===== config.mk =====
export PLATFORM = ihp-sg13g2
export DESIGN_NAME = fifo_rd_prefetch
export DESIGN_NICKNAME = d
export VERILOG_FILES = /design/src/rtl/fifo_rd_prefetch_pkg.sv /design/src/rtl/fifo_rd_prefetch_rd_skid_buf.sv /design/src/rtl/fifo_rd_prefetch.sv
export SDC_FILE = /design/constraint.sdc
export NUM_CORES = 1
export LEC_CHECK = 0
export ABC_AREA = 1
export ABC_CLOCK_PERIOD_IN_PS = 3500
export BUFFER_PORTS_ARGS = -buffer_cell sg13g2_buf_4
export CAP_MARGIN = 40
export CORE_AREA = 20 20 178 181
export DETAILED_ROUTE_END_ITERATION = 10
export DIE_AREA = 0 0 198 201
export HOLD_SLACK_MARGIN = 0.02
export PLACE_DENSITY = 0.77
export RECOVER_POWER = 50
export SLEW_MARGIN = 20
export SYNTH_ARGS = -nofsm -noshare
export SYNTH_HDL_FRONTEND = slang
export SYNTH_SLANG_ARGS = --single-unit

===== constraint.sdc =====
create_clock -name clk -period 3.5 [get_ports clk]
set_clock_uncertainty 0.2 [all_clocks]
set_input_delay 0.875 -clock clk [delete_from_list [all_inputs] [get_ports clk]]
set_output_delay 0.875 -clock clk [all_outputs]
set_load 0.01 [all_outputs]

===== src/rtl/fifo_rd_prefetch_pkg.sv =====
// Shared definitions for the FIFO read-side prefetch adapter:
// FSM state encoding, data word width and the inflight-counter width helper.
package fifo_rd_prefetch_pkg;

  localparam int WORD_W = 32;

  typedef enum logic [1:0] {
    ST_IDLE    = 2'd0,
    ST_ISSUE   = 2'd1,
    ST_BACKOFF = 2'd2
  } rd_state_e;

  // Width able to hold 0..depth inclusive (request count or occupancy).
  function automatic int infl_w(input int depth);
    return $clog2(depth) + 1;
  endfunction

endpackage


===== src/rtl/fifo_rd_prefetch_rd_skid_buf.sv =====
// In-order skid buffer behind the FIFO read port. Circular storage with
// power-of-two depth; push and pop may coincide at any occupancy, including
// full, because the pop frees the slot the push is about to use.
module rd_skid_buf
  import fifo_rd_prefetch_pkg::*;
#(
  parameter int DEPTH = 4,
  parameter int WIDTH = WORD_W
) (
  input  logic                       clk,
  input  logic                       rst,
  input  logic                       push_i,
  input  logic [WIDTH-1:0]           push_data_i,
  input  logic                       pop_i,
  output logic [WIDTH-1:0]           head_o,
  output logic                       valid_o,
  output logic [$clog2(DEPTH):0]     occ_o
);

  localparam int PW = $clog2(DEPTH);
  localparam int OW = infl_w(DEPTH);

  logic [WIDTH-1:0] mem_q [DEPTH];
  logic [PW-1:0]    wr_ptr_q;
  logic [PW-1:0]    rd_ptr_q;
  logic [OW-1:0]    occ_q;

  logic empty;
  logic full;
  logic do_pop;
  logic do_push;

  assign empty   = (occ_q == '0);
  assign full    = (occ_q == OW'(DEPTH));
  assign do_pop  = pop_i && !empty;
  assign do_push = push_i && (!full || do_pop);

  // Storage entries: cleared on reset, written at the tail on push.
  always_ff @(posedge clk or posedge rst) begin
    if (rst) begin
      for (int i = 0; i < DEPTH; i++) begin
        mem_q[i] <= '0;
      end
    end else if (do_push) begin
      mem_q[wr_ptr_q] <= push_data_i;
    end
  end

  // Pointers wrap naturally at DEPTH; occupancy tracks push minus pop.
  always_ff @(posedge clk or posedge rst) begin
    if (rst) begin
      wr_ptr_q <= '0;
      rd_ptr_q <= '0;
      occ_q    <= '0;
    end else begin
      if (do_push) begin
        wr_ptr_q <= wr_ptr_q + PW'(1);
      end
      if (do_pop) begin
        rd_ptr_q <= rd_ptr_q + PW'(1);
      end
      case ({do_push, do_pop})
        2'b10:   occ_q <= occ_q + OW'(1);
        2'b01:   occ_q <= occ_q - OW'(1);
        default: occ_q <= occ_q;
      endcase
    end
  end

  assign head_o  = mem_q[rd_ptr_q];
  assign valid_o = !empty;
  assign occ_o   = occ_q;

endmodule


===== src/rtl/fifo_rd_prefetch.sv =====
// Read-side prefetch adapter for the ping-pong single-port FIFO.
// Issues RE pulses while read credit remains, captures responses into an
// in-order skid buffer and presents them on a valid/ready stream. An r_err
// (read of an empty FIFO) parks the issuer for RETRY_GAP idle cycles.
// Optional build macro FIFO_RD_STATS_EN adds saturating delivered-word and
// underflow counters; without it rd_cnt/uf_cnt are tied to zero.
module fifo_rd_prefetch #(
  parameter int BUF_DEPTH = 4,
  parameter int RETRY_GAP = 4,
  parameter int CNT_W     = 16
) (
  input  logic                       clk,
  input  logic                       rst,
  input  logic                       enable,
  output logic                       fifo_re,
  input  logic [31:0]                fifo_res,
  input  logic                       fifo_read_valid,
  input  logic                       fifo_r_err,
  output logic [31:0]                m_data,
  output logic                       m_valid,
  input  logic                       m_ready,
  output logic [$clog2(BUF_DEPTH):0] inflight,
  output logic                       proto_err,
  output logic [CNT_W-1:0]           rd_cnt,
  output logic [CNT_W-1:0]           uf_cnt
);

  import fifo_rd_prefetch_pkg::*;

  localparam int IW = infl_w(BUF_DEPTH);
  localparam int GW = $clog2(RETRY_GAP) + 1;
  localparam logic [GW-1:0] GAP_LOAD = GW'(RETRY_GAP - 1);

  rd_state_e     state_q;
  logic [GW-1:0] gap_q;
  logic [IW-1:0] inflight_q;
  logic [IW-1:0] inflight_d;
  logic          proto_err_q;
  logic          proto_err_d;

  logic [IW-1:0] occ;
  logic [IW:0]   credit;
  logic          credit_ok;
  logic          resp;
  logic          infl_nz;
  logic          resp_ok;
  logic          push;
  logic          pop;

  // Credit uses only registered occupancy and inflight, so a pop this cycle
  // frees credit next cycle and m_ready never reaches fifo_re combinationally.
  assign credit    = (IW+1)'(BUF_DEPTH) - (IW+1)'(occ) - (IW+1)'(inflight_q);
  assign credit_ok = (credit != '0);
  assign fifo_re   = (state_q == ST_ISSUE) && enable && credit_ok;

  // A response with nothing outstanding is a protocol error and is dropped.
  assign resp    = fifo_read_valid || fifo_r_err;
  assign infl_nz = (inflight_q != '0);
  assign resp_ok = resp && infl_nz;
  assign push    = fifo_read_valid && infl_nz;
  assign pop     = m_valid && m_ready;

  // Issue FSM with retry backoff; r_err is honoured in every state.
  always_ff @(posedge clk or posedge rst) begin
    if (rst) begin
      state_q <= ST_IDLE;
      gap_q   <= '0;
    end else begin
      case (state_q)
        ST_IDLE: begin
          if (fifo_r_err) begin
            state_q <= ST_BACKOFF;
            gap_q   <= GAP_LOAD;
          end else if (enable) begin
            state_q <= ST_ISSUE;
          end
        end
        ST_ISSUE: begin
          if (fifo_r_err) begin
            state_q <= ST_BACKOFF;
            gap_q   <= GAP_LOAD;
          end else if (!enable) begin
            state_q <= ST_IDLE;
          end
        end
        ST_BACKOFF: begin
          if (fifo_r_err) begin
            gap_q <= GAP_LOAD;
          end else if (gap_q == '0) begin
            state_q <= enable ? ST_ISSUE : ST_IDLE;
          end else begin
            gap_q <= gap_q - GW'(1);
          end
        end
        default: begin
          state_q <= ST_IDLE;
          gap_q   <= '0;
        end
      endcase
    end
  end

  // Outstanding-request and sticky protocol-error next state.
  always_comb begin
    inflight_d  = inflight_q;
    proto_err_d = proto_err_q;
    case ({fifo_re, resp_ok})
      2'b10:   inflight_d = inflight_q + IW'(1);
      2'b01:   inflight_d = inflight_q - IW'(1);
      default: inflight_d = inflight_q;
    endcase
    if (resp && !infl_nz) begin
      proto_err_d = 1'b1;
    end
  end

  // Outstanding-request counter and sticky protocol-error flag.
  always_ff @(posedge clk or posedge rst) begin
    if (rst) begin
      inflight_q  <= '0;
      proto_err_q <= 1'b0;
    end else begin
      inflight_q  <= inflight_d;
      proto_err_q <= proto_err_d;
    end
  end

  assign inflight  = inflight_q;
  assign proto_err = proto_err_q;

  rd_skid_buf #(
    .DEPTH (BUF_DEPTH),
    .WIDTH (WORD_W)
  ) u_skid (
    .clk         (clk),
    .rst         (rst),
    .push_i      (push),
    .push_data_i (fifo_res),
    .pop_i       (pop),
    .head_o      (m_data),
    .valid_o     (m_valid),
    .occ_o       (occ)
  );

`ifdef FIFO_RD_STATS_EN
  logic [CNT_W-1:0] rd_cnt_q;
  logic [CNT_W-1:0] uf_cnt_q;

  // Saturating statistics: words delivered and underflow responses seen.
  always_ff @(posedge clk or posedge rst) begin
    if (rst) begin
      rd_cnt_q <= '0;
      uf_cnt_q <= '0;
    end else begin
      if (pop && (rd_cnt_q != '1)) begin
        rd_cnt_q <= rd_cnt_q + CNT_W'(1);
      end
      if (fifo_r_err && (uf_cnt_q != '1)) begin
        uf_cnt_q <= uf_cnt_q + CNT_W'(1);
      end
    end
  end

  assign rd_cnt = rd_cnt_q;
  assign uf_cnt = uf_cnt_q;
`else
  assign rd_cnt = '0;
  assign uf_cnt = '0;
`endif

endmodule

Word level (Yosys, flattened, before mapping):

Cells that the tools add are included.

* bits in registers: 144
* input port bits: 38
* output and inout port bits: 70
* word-level logic and storage cells: 82

* add/subtract/negate cells: 9
* magnitude comparators: 3
* equal/unequal tests: 13
* mux-type cells: 20
* bitwise gates (word level): 2
* reductions and logical operators: 24

Operator list (count)
* bitwise mux 128 bit: 1
* two-way mux 32 bit: 3
* binary-select mux 32 bit (select 2 bit): 1
* demux 32 bit (select 2 bit): 1
* one-hot mux 3 bit (2 select lines): 3
* two-way mux 2 bit: 6
* logical AND 1 bit: 9
* two-way mux 3 bit: 3
* inequality test 3 bit (second input constant): 3
* subtractor 3 x 1 -> 3 bit (second input constant): 3
* adder 3 x 1 -> 3 bit (second input constant): 2
* equality test 2 x 1 -> 1 bit (second input constant): 3
* equality test 2 bit (second input constant): 3
* >= comparator 3 bit (second input constant): 2
* logical NOT 3 bit: 2
* NOT 2 -> 3 bit: 2
* one-hot mux 2 bit (3 select lines): 1
* adder 2 x 1 -> 2 bit (second input constant): 2
* inequality test 2 bit (second input constant): 2
* AND reduction 4 bit: 1
* nonzero test 2 bit: 2
* nonzero test 4 bit: 1
* subtractor 3 x 3 -> 4 bit (first input constant): 1
* subtractor 4 x 3 -> 4 bit: 1
* 10 further kinds: 13

Logic depth before layout (Yosys ltp):

Gate-level depths: netlist of run 1.

* word-level depth: 8
* mapped depth: 14
* depth with buffers taken out: 13

Modules after synthesis:

Synthesis of run 1 repeated with hierarchy kept, for this count alone.

* cell total of the unflattened synthesis: 805
* area total of the unflattened synthesis: 13078.7 sq um

Modules (own cells, without submodules)
* rd_skid_buf: instances 1, cells each 684, area each 11730.7 sq um, sequential area each 6613.5 sq um
* fifo_rd_prefetch: instances 1, cells each 121, area each 1348.0 sq um, sequential area each 440.9 sq um

Worst setup path before layout of run 1:

No wires, ideal clock.

* kind: input port to output port
* start point: input port enable
* end point: output port fifo_re
* arrival: 1.145 ns
* data required time: 2.425 ns
* path slack: 1.280 ns
* cell stages on the path: 4
* buffers on the path: 0
* path through: nand2_1 -> nor2_2 -> nand2_2 -> inv_4

* cells in the longest elaborated chain, start to end: 2

Ends and longest elaborated chain
* start, declared: RTL line fifo_rd_prefetch.sv:14 `input logic enable,`
* logical AND 1 bit (2 in a row): RTL line fifo_rd_prefetch.sv:54 `assign fifo_re = (state_q == ST_ISSUE) && enable && credit_ok;`
* end, declared: RTL line fifo_rd_prefetch.sv:15 `output logic fifo_re,`

Every way passes these cells.

Worst setup path after layout of run 1:

* start point: register u_skid.rd_ptr_q[1]
* end point: output port m_data[4]

* cells in the longest elaborated chain, start to end: 4

Ends and longest elaborated chain
* start, declared: RTL line fifo_rd_prefetch_rd_skid_buf.sv:25 `logic [PW-1:0] rd_ptr_q;`
* start signal, assigned: RTL line fifo_rd_prefetch_rd_skid_buf.sv:60 `rd_ptr_q <= rd_ptr_q + PW'(1);`
* NOT 2 -> 3 bit (not written as such): RTL line fifo_rd_prefetch_rd_skid_buf.sv:70 `assign head_o = mem_q[rd_ptr_q];`
* binary-select mux 32 bit (select 2 bit): RTL line fifo_rd_prefetch_rd_skid_buf.sv:70
* two-way mux 32 bit (not written as such) (2 in a row): RTL line fifo_rd_prefetch_rd_skid_buf.sv:70
* end, declared: RTL line fifo_rd_prefetch.sv:19 `output logic [31:0] m_data,`

Every way passes these cells. The select of a mux whose other input is x is not followed.

==> impl_metrics.yaml, run 1 <==
yosys:
  seq_area_frac_synth_pct: 55.6
  synthSimpleGateAreaFrac_pct: 15.4
  synth_most_common_cell: "nand2_1"
  syn_avg_cell_area_um2: 16.1
  synthCells: 788
  ys.flop_type: "dfrbpq_1"
  synth_area_um2: 12700
  synth_comb_area_leader: "compound AO/OA/AOI/OAI gates"
  synth_area_leader_cell: "dfrbpq_1"
  yosys.area_share.xor_xnor_pct: 1.14
  ys_ff_latch: 144
  yosysUniqueCellTypes: 24
  ys_top_cells_by_area: "dfrbpq_1 (56%), nand2_1 (12%), o21ai_1 (9.7%), a21oi_1 (4.7%), buf_1 (3.1%)"
  netlist.area_leader.share_pct: 55.6
  ys_warn_count: 1
  synth_compound_area_share_pct: 17.5
  ys_top_cells_by_count: "nand2_1 (212), dfrbpq_1 (144), o21ai_1 (135), a21oi_1 (66), inv_1 (55)"
  muxShareOfSynthArea_pct: 0
worst_setup_path:
  critPathArrivalTime_ns: 1.62
  rrSetupSlack_ns: 1.54
  critPathKind: "reg2out"
  worstReg2RegEnd: "u_skid.mem_q[5]"
  crit_start: "u_skid.rd_ptr_q[1]"
  cp_max_fo: 8
  critPathCaptureType: "output pin"
  crit_end: "m_data[4]"
  start_kind: "register"
  cp.required_ns: 2.42
  r2r_start: "inflight[1]"
  r2r_cells: 9
clocking:
  clock_sinks: 144
  cts_buffer_depth: 3
  path_clk_slew_ns: 0.02
  htreeDepth: 5
  cts_resized: 0
  clk_latency_ns: 0.37
  cts_hold_buf: 0
  cts_setup_buffers: 0
  cts_buffers: 49
  cts_tree: "built"
  cts-root-buf: "buf_8"
worst_hold_path:
  hp-class: "reg2reg"
sta:
  period_minus_slack_ns: 2.69
  tns_ns: 0
  rsz0062_at_grt: "false"
  fmax_mhz: 371
  hold_violations: 0
  setup_violations: 0
  min_period_over_period_pct: 77.0
  drv_fanout: 1
  tightestPinTransition_ns: 0.284
  slew_headroom_pct: 88.7
  finalMaxSlewViolations: 0
drt:
  drt_iter0_markers: 290
  vias: 5755
  viasPerCell: 5.98
  drcViolationCount: 0
  first_pass_iters: 5
  wirelength_um: 23800
  avgRoutedWirePerCell_um: 24.7
  ant_nets: 0
floorplan:
  io_pins: 108
  rows: 41
  die_w_um: 198
  start_util_pct: 52.0
  core_um2: 24400
  design.die.area_um2: 39800
  die_y_um: 201
  tap_cells: 0
pwr:
  seqPwrFrac_pct: 47.2
  ir_worst_vdd_uv: 8660
  pwr-share-comb_pct: 26.7
  p_int_mw: 5.48
  p_sw_share_pct: 26.8
  p_switching_mw: 2.01
  p_leak_nw: 686
  power.density_nw_per_um2: 492
  p_clk_share_pct: 26.2
global_routing:
  grt_pass1_wl_um: 37400
  overflow: 0
  grt_max_degree: 17
  antenna_found_initial: 0
  grt_use_total_pct: 8.04
  grt_pass1_vias: 5780
outcome:
  status: "finished with violations"
  violations: "max-fanout violations"
final_layout:
  multi_input_area_um2: 4300
  drive_gt1_share_pct: 13.8
  num_antenna_cells: 0
  instances_no_fill: 963
  register_area_um2: 7050
  final_nets: 987
  fin_util_pct: 62.3
  area_growth_pct: 20.0
  fillers: 1231
placement:
  dp_cells: 898
  dp_hpwl_um: 17600
  portBuffers: 75
  routabilityCongestion: 0.512
run:
  drv_cap: 0
-- area by class of cell --
class | count | area share, %
clock inverter | 16 | 0.573
inverter | 56 | 2.04
sequential | 144 | 46.4
clock buffer | 49 | 9.89
timing repair buffer | 164 | 11.4
tie | 32 | 1.53
multi-input combinational | 502 | 28.2
-- state kept, by name (all words and copies together), names as in the netlist --
signal           cells
inflight             3
u_skid.rd_ptr_q      2
u_skid.mem_q       128
state_q              2
u_skid.occ_o         3
u_skid.wr_ptr_q      2
gap_q                3
proto_err            1
-- power by group through the flow --
stage	registers (mW)	logic, mW	clock network, mW
after floorplan	3.47	1.37	0
after global placement	3.54	1.94	0
after detailed placement	3.55	2.00	0
after CTS	3.53	2.02	1.97
after global routing	3.59	2.25	2.06
final	3.53	2.00	1.96
-- critical path: stages, from the launching register on --
cell,delay (ns)
dfrbpq_1,0.20
inv_1,0.21
buf_1,0.26
buf_1,0.22
a21oi_1,0.08
a22oi_1,0.14
buf_4,0.13
-- routing by layer --
metal	global-route usage, %	vias to the layer above	routed length (um)
Metal1	-	2988	-
Metal2	20.4	2635	12700
Metal3	12.7	132	10400
Metal4	0.0228	0	672
Metal5	0	-	0
-- per-stage QoR --
stage          cell area [um2]  setup slack, ns  power, mW  hold slack, ns
3_5_place_dp             13600             1.08       5.55          0.0704
4_1_cts                  15200            0.779       7.53          0.0786
3_3_place_gp             13600             1.10       5.48          0.0699
5_1_grt                  15200            0.660       7.90          0.0885
6_report                 15200            0.805       7.49          0.0754
2_1_floorplan            12900            0.963       4.84          0.0570
-- placed cells by master (no fill, tap or decap), drive strengths merged --
| cell | instances |
|---|---|
| nand2 | 223 |
| buf | 211 |
| dfrbpq | 144 |
| o21ai | 135 |
| inv | 72 |
| a21oi | 66 |
| a22oi | 36 |
| tielo | 32 |
| nor2 | 12 |
| nand3 | 9 |
| xnor2 | 8 |
| nand2b | 4 |
| nor2b | 3 |
| xor2 | 2 |
| dlygate4sd2 | 2 |
| nor3 | 2 |
| nand3b | 1 |
| nand4 | 1 |
-- kinds of logic after synthesis --
logic type,Yosys count
XOR/XNOR,10
flip-flops,144
AO/OA/AOI/OAI,237
AND/OR/NAND/NOR,255
other,1
buffers and inverters,141
-- worst min-delay path by stage --
stage / start / end / slack (ns) / cells past startpoint
3_3_place_gp: gap_q[2] / gap_q[2] / 0.07 / 1
6_report: gap_q[2] / gap_q[2] / 0.08 / 1
5_1_grt: u_skid.wr_ptr_q[0] / u_skid.wr_ptr_q[0] / 0.09 / 1
3_5_place_dp: gap_q[2] / gap_q[2] / 0.07 / 1
2_1_floorplan: gap_q[2] / gap_q[2] / 0.06 / 1
4_1_cts: gap_q[2] / gap_q[2] / 0.08 / 1
No activity file was read; power rests on OpenSTA's default activity.
==> inputs of run 2 (changes only) <==
Settings changed: ABC_CLOCK_PERIOD_IN_PS 3500 to 2570, CORE_AREA 20 20 178 181 to 20 20 171 174, DIE_AREA 0 0 198 201 to 0 0 191 194, PLACE_DENSITY 0.77 to 0.8.
Clock period 3.5 ns to 2.57 ns, I/O delays scaled along.
==> impl_metrics.yaml, run 2 (synthesis results as in run 1) <==
final_layout:
  register_area_um2: 7050
  num_antenna_cells: 0
  fillers: 1100
  area_growth_pct: 20.5
  multi_input_area_um2: 4290
  final_nets: 996
  final_common_cell: "nand2_1"
  largest_reg_flops: 128
  top_register: "u_skid.mem_q"
  layout_common_cells: "nand2_1 (215), dfrbpq_1 (144), o21ai_1 (135)"
  drive_gt1_share_pct: 14.0
worst_setup_path:
  path_buf_inv: 4
  rrSetupSlack_ns: 0.63
  cp_cell_sequence: "buf_1 -> buf_1 -> buf_1 -> a21oi_1 -> a22oi_1 -> buf_4"
  critPathCaptureType: "output pin"
  max_stage_delay_ns: 0.25
  critPathArrivalTime_ns: 1.54
  r2r_cells: 9
  start_kind: "register"
  crit_family: "buffers and inverters"
  crit_path_top_delay_cell: "dfrbpq_1"
  cp_max_fo: 8
  r2r_start: "inflight[1]"
  critPathKind: "reg2out"
  cp.required_ns: 1.73
  path_common_cell: "buf_1"
  worstReg2RegEnd: "u_skid.mem_q[22]"
global_routing:
  grt_pass1_wl_um: 37400
  antenna_found_initial: 0
  overflow: 0
  grt_use_total_pct: 8.71
  grt_max_degree: 17
  grt_pass1_vias: 5863
sta:
  drv_fanout: 1
  finalMaxSlewViolations: 0
  hold_violations: 0
  tns_ns: 0
  period_minus_slack_ns: 2.38
  hold_slack_ns: 0.0818
  min_period_over_period_pct: 92.8
  slew_headroom_pct: 90.1
  tightestPinTransition_ns: 0.247
  layout_setup_ws_ns: 0.186
  setup_violations: 0
  rsz0062_at_grt: "false"
  fmax_mhz: 420
clocking:
  htreeDepth: 5
  cts_buffers: 49
  path_clk_slew_ns: 0.02
  cts_buffer_depth: 3
  cts_tree: "built"
  cts_hold_buf: 0
  cts_setup_buffers: 0
  cts_resized: 0
  cts-root-buf: "buf_8"
  clk_latency_ns: 0.36
  clock_sinks: 144
drt:
  viasPerCell: 5.84
  drt_iter0_markers: 310
  wirelength_um: 23600
  ant_nets: 0
  avgRoutedWirePerCell_um: 24.3
  drcViolationCount: 0
  first_pass_iters: 4
  vias: 5676
worst_hold_path:
  whs_endpoint: "proto_err"
  hold_start: "proto_err"
  hp-class: "reg2reg"
  min_path_cells: 1
pwr:
  ir_worst_vdd_uv: 9740
  seqPwrFrac_pct: 47.3
  pwr-share-comb_pct: 26.5
  power.density_nw_per_um2: 668
  p_int_mw: 7.47
  p_clk_share_pct: 26.1
  p_switching_mw: 2.74
  p_sw_share_pct: 26.8
  p_leak_nw: 583
outcome:
  violations: "max-fanout violations"
  status: "finished with violations"
placement:
  portBuffers: 75
  routabilityCongestion: 0.514
  dp_hpwl_um: 17700
  preCtsSetupSlack_ns: 0.539
floorplan:
  io_pins: 108
  die_y_um: 194
  tap_cells: 0
  die_w_um: 191
  core_um2: 22800
  start_util_pct: 55.6
  design.die.area_um2: 37100
  rows: 40
run:
  drv_cap: 0
run 2: worst reg2reg max path, stage by stage, from the launching register on:
cell,delay (ns)
dfrbpq_1,0.23
buf_1,0.15
nor3_1,0.10
nor2_1,0.11
nand2_1,0.18
nor2_2,0.14
nand2_1,0.23
buf_2,0.19
buf_1,0.16
o21ai_1,0.12
run 2: worst max-delay path by stage:
stage	endpoint	slack, ns	cells after the start	from
after floorplan	gap_q[0]	0.27	1	rst
after global placement	m_data[27]	0.59	6	u_skid.rd_ptr_q[1]
after detailed placement	u_skid.mem_q[11]	0.54	9	fifo_read_valid
after CTS	m_data[10]	0.17	6	u_skid.rd_ptr_q[0]
after global routing	m_data[31]	0.05	6	u_skid.rd_ptr_q[0]
final	m_data[14]	0.19	6	u_skid.rd_ptr_q[0]
run 2: metal layers:
metal	track usage (%)	wire, um	share of wire (%)
Metal5	0	21	0.089
Metal3	13.0	10100	43
Metal2	23.1	12900	55
Metal4	0.0372	590	2.5
run 2: metrics by stage:
step                instances  utilization [%]  power, mW  cell area (um2)
floorplan                 819                -       6.59            12900
global placement          907             60.2       7.45            13700
detailed placement        907             60.2       7.55            13700
CTS                       972             67.2       10.3            15300
global route              972             67.1       10.7            15300
finish                    972             67.1       10.2            15300
run 2: layout make-up:
cell class	count	area share [%]
clock buffers	49	9.84
tie cells	32	1.52
inverters	56	2.03
repair buffers	173	11.8
clock inverters	16	0.570
multi-input cells	502	28.1
flip-flops and latches	144	46.2
run 2: power groups by stage:
stage               clock (mW)  sequential, mW  combinational [mW]
floorplan                    0            4.72                1.87
global placement             0            4.83                2.61
detailed placement           0            4.85                2.70
CTS                       2.68            4.84                2.74
global route              2.79            4.91                3.05
finish                    2.67            4.83                2.71
==> inputs of run 3 (changes only) <==
Settings changed: ABC_AREA 1 to 0, CORE_AREA 20 20 171 174 to 20 20 170 173, DIE_AREA 0 0 191 194 to 0 0 190 193, PLACE_DENSITY 0.8 to 0.81.
==> impl_metrics.yaml, run 3 <==
outcome:
  status: "finished with violations"
  violations: "max-fanout violations"
pwr:
  power.density_nw_per_um2: 555
  totalPowerFinal_mw: 8.36
  p_leak_nw: 574
  ir_worst_vdd_uv: 8690
sta:
  period_minus_slack_ns: 2.38
  setup_violations: 0
  drv_fanout: 1
  fmax_mhz: 420
  slew_headroom_pct: 83.2
  tns_ns: 0
  finalMaxSlewViolations: 0
  hold_violations: 0
  rsz0062_at_grt: "false"
  tightestPinTransition_ns: 0.420
  min_period_over_period_pct: 92.7
clocking:
  cts_tree: "built"
  cts_buffers: 49
  cts_setup_buffers: 0
  cts_resized: 0
  path_clk_slew_ns: 0.03
  cts_buffer_depth: 3
  htreeDepth: 5
  clock_sinks: 144
  clk_latency_ns: 0.37
  cts-root-buf: "buf_8"
  cts_hold_buf: 0
drt:
  wirelength_um: 21900
  vias: 4262
  ant_nets: 0
  drt_iter0_markers: 222
  viasPerCell: 6.49
  first_pass_iters: 4
  avgRoutedWirePerCell_um: 33.4
  drcViolationCount: 0
floorplan:
  io_pins: 108
  core_um2: 22100
  rows: 39
  die_y_um: 193
  start_util_pct: 56.6
  tap_cells: 0
  design.die.area_um2: 36700
  die_w_um: 190
worst_setup_path:
  crit_start: "u_skid.rd_ptr_q[0]"
  start_kind: "register"
  critPathKind: "reg2out"
  critPathArrivalTime_ns: 1.54
  critPathCaptureType: "output pin"
  cp_max_fo: 8
  r2r_start: "inflight[1]"
  r2r_cells: 7
  cp.required_ns: 1.73
global_routing:
  grt_pass1_wl_um: 34400
  grt_max_degree: 17
  grt_use_total_pct: 8.23
  overflow: 0
  grt_pass1_vias: 4751
  antenna_found_initial: 0
yosys:
  ys_warn_count: 1
  syn_avg_cell_area_um2: 25.6
  synthCells: 488
  synth_area_leader_cell: "dfrbpq_1"
  ys_top_cells_by_area: "dfrbpq_1 (56%), mux2_1 (19%), mux4_1 (9.8%), buf_8 (2.5%), buf_1 (2.4%)"
  netlist.area_leader.share_pct: 56.5
  ys_top_cells_by_count: "dfrbpq_1 (144), mux2_1 (131), buf_1 (42), mux4_1 (32), o21ai_1 (14)"
  seq_area_frac_synth_pct: 56.5
  yosysUniqueCellTypes: 35
  ys_ff_latch: 144
  synth_most_common_cell: "dfrbpq_1"
  synth_area_um2: 12500
  ys.flop_type: "dfrbpq_1"
final_layout:
  drive_gt1_share_pct: 19.6
  layout_common_cells: "dfrbpq_1 (144), mux2_1 (131), buf_4 (72)"
  fillers: 912
  num_antenna_cells: 0
  final_nets: 681
  largest_reg_flops: 128
  register_area_um2: 7050
  top_register: "u_skid.mem_q"
  multi_input_area_um2: 4590
  area_growth_pct: 20.6
  final_common_cell: "dfrbpq_1"
placement:
  routabilityCongestion: 0.567
  dp_hpwl_um: 15900
  portBuffers: 75
worst_hold_path:
  min_path_cells: 1
  hold_start: "proto_err"
  hp-class: "reg2reg"
run:
  drv_cap: 0
run 3: cell types whose count changed after synthesis, sizes merged, moves of 36 or more:
cell / before / now
nand2: 223 / 11
mux2: 0 / 131
o21ai: 135 / 14
a21oi: 66 / 15
inv: 56 / 8
a22oi: 36 / 0
run 3: path summary, 6_finish.rpt:
| kind | endpoint | slack, ns |
|---|---|---|
| worst max-delay path | m_data[3] | 0.19 |
| worst min-delay path | proto_err | 0.08 |
| worst max register to register | u_skid.mem_q[94] | 0.64 |
| worst min register to register | proto_err | 0.08 |
| max in group asynchronous | u_skid.mem_q[110] | 0.89 |
| min in group asynchronous | u_skid.mem_q[95] | 0.72 |
run 3: metrics by stage:
| stage | util (%) | setup WS (ns) | cell area (um2) | instances | hold WS [ns] |
|---|---|---|---|---|---|
| detailed placement | 61.2 | 0.337 | 13500 | 592 | 0.0844 |
| global route | 68.3 | 0.115 | 15100 | 657 | 0.104 |
| global placement | 61.2 | 0.403 | 13500 | 592 | 0.0837 |
| floorplan | - | 0.265 | 12700 | 519 | 0.0746 |
| CTS | 68.4 | 0.191 | 15100 | 657 | 0.0929 |
| finish | 68.3 | 0.187 | 15100 | 657 | 0.0840 |
run 3: cell type report:
| type | instances | share of cell area, % |
|---|---|---|
| inverters | 8 | 0.289 |
| clock inverters | 16 | 0.578 |
| flip-flops and latches | 144 | 46.8 |
| repair buffers | 141 | 10.3 |
| multi-input cells | 267 | 30.5 |
| tie cells | 32 | 1.54 |
| clock buffers | 49 | 9.98 |
run 3: logic make-up after synthesis:
kind of cell	share of synthesized area, %
xor+xnor	0.697
simple gates	4.97
compound gates	2.41
buf+inv	6.61
other cells	0.0581
mux	28.8
flops	56.5
run 3: worst max-delay path, stage by stage (launching register included):
cell and delay (ns):
dfrbpq_1 0.32, buf_1 0.40, mux4_1 0.35, buf_4 0.10
run 3: metal layers:
metal   part of all wire, %  vias to the layer above  GRT usage [%]  routed length (um)
Metal1                    -                     2184              -                   -
Metal2                   53                     2028           20.1               11500
Metal3                   46                       48           13.5               10100
Metal4                  1.2                        2          0.149                 267
Metal5                0.027                        -              0                   6
run 3: report_power, final:
group | total (mW) | internal [mW] | switching [mW]
sequential | 4.04 | 3.80 | 0.234
combinational | 1.65 | 1.08 | 0.573
clock | 2.68 | 1.86 | 0.812
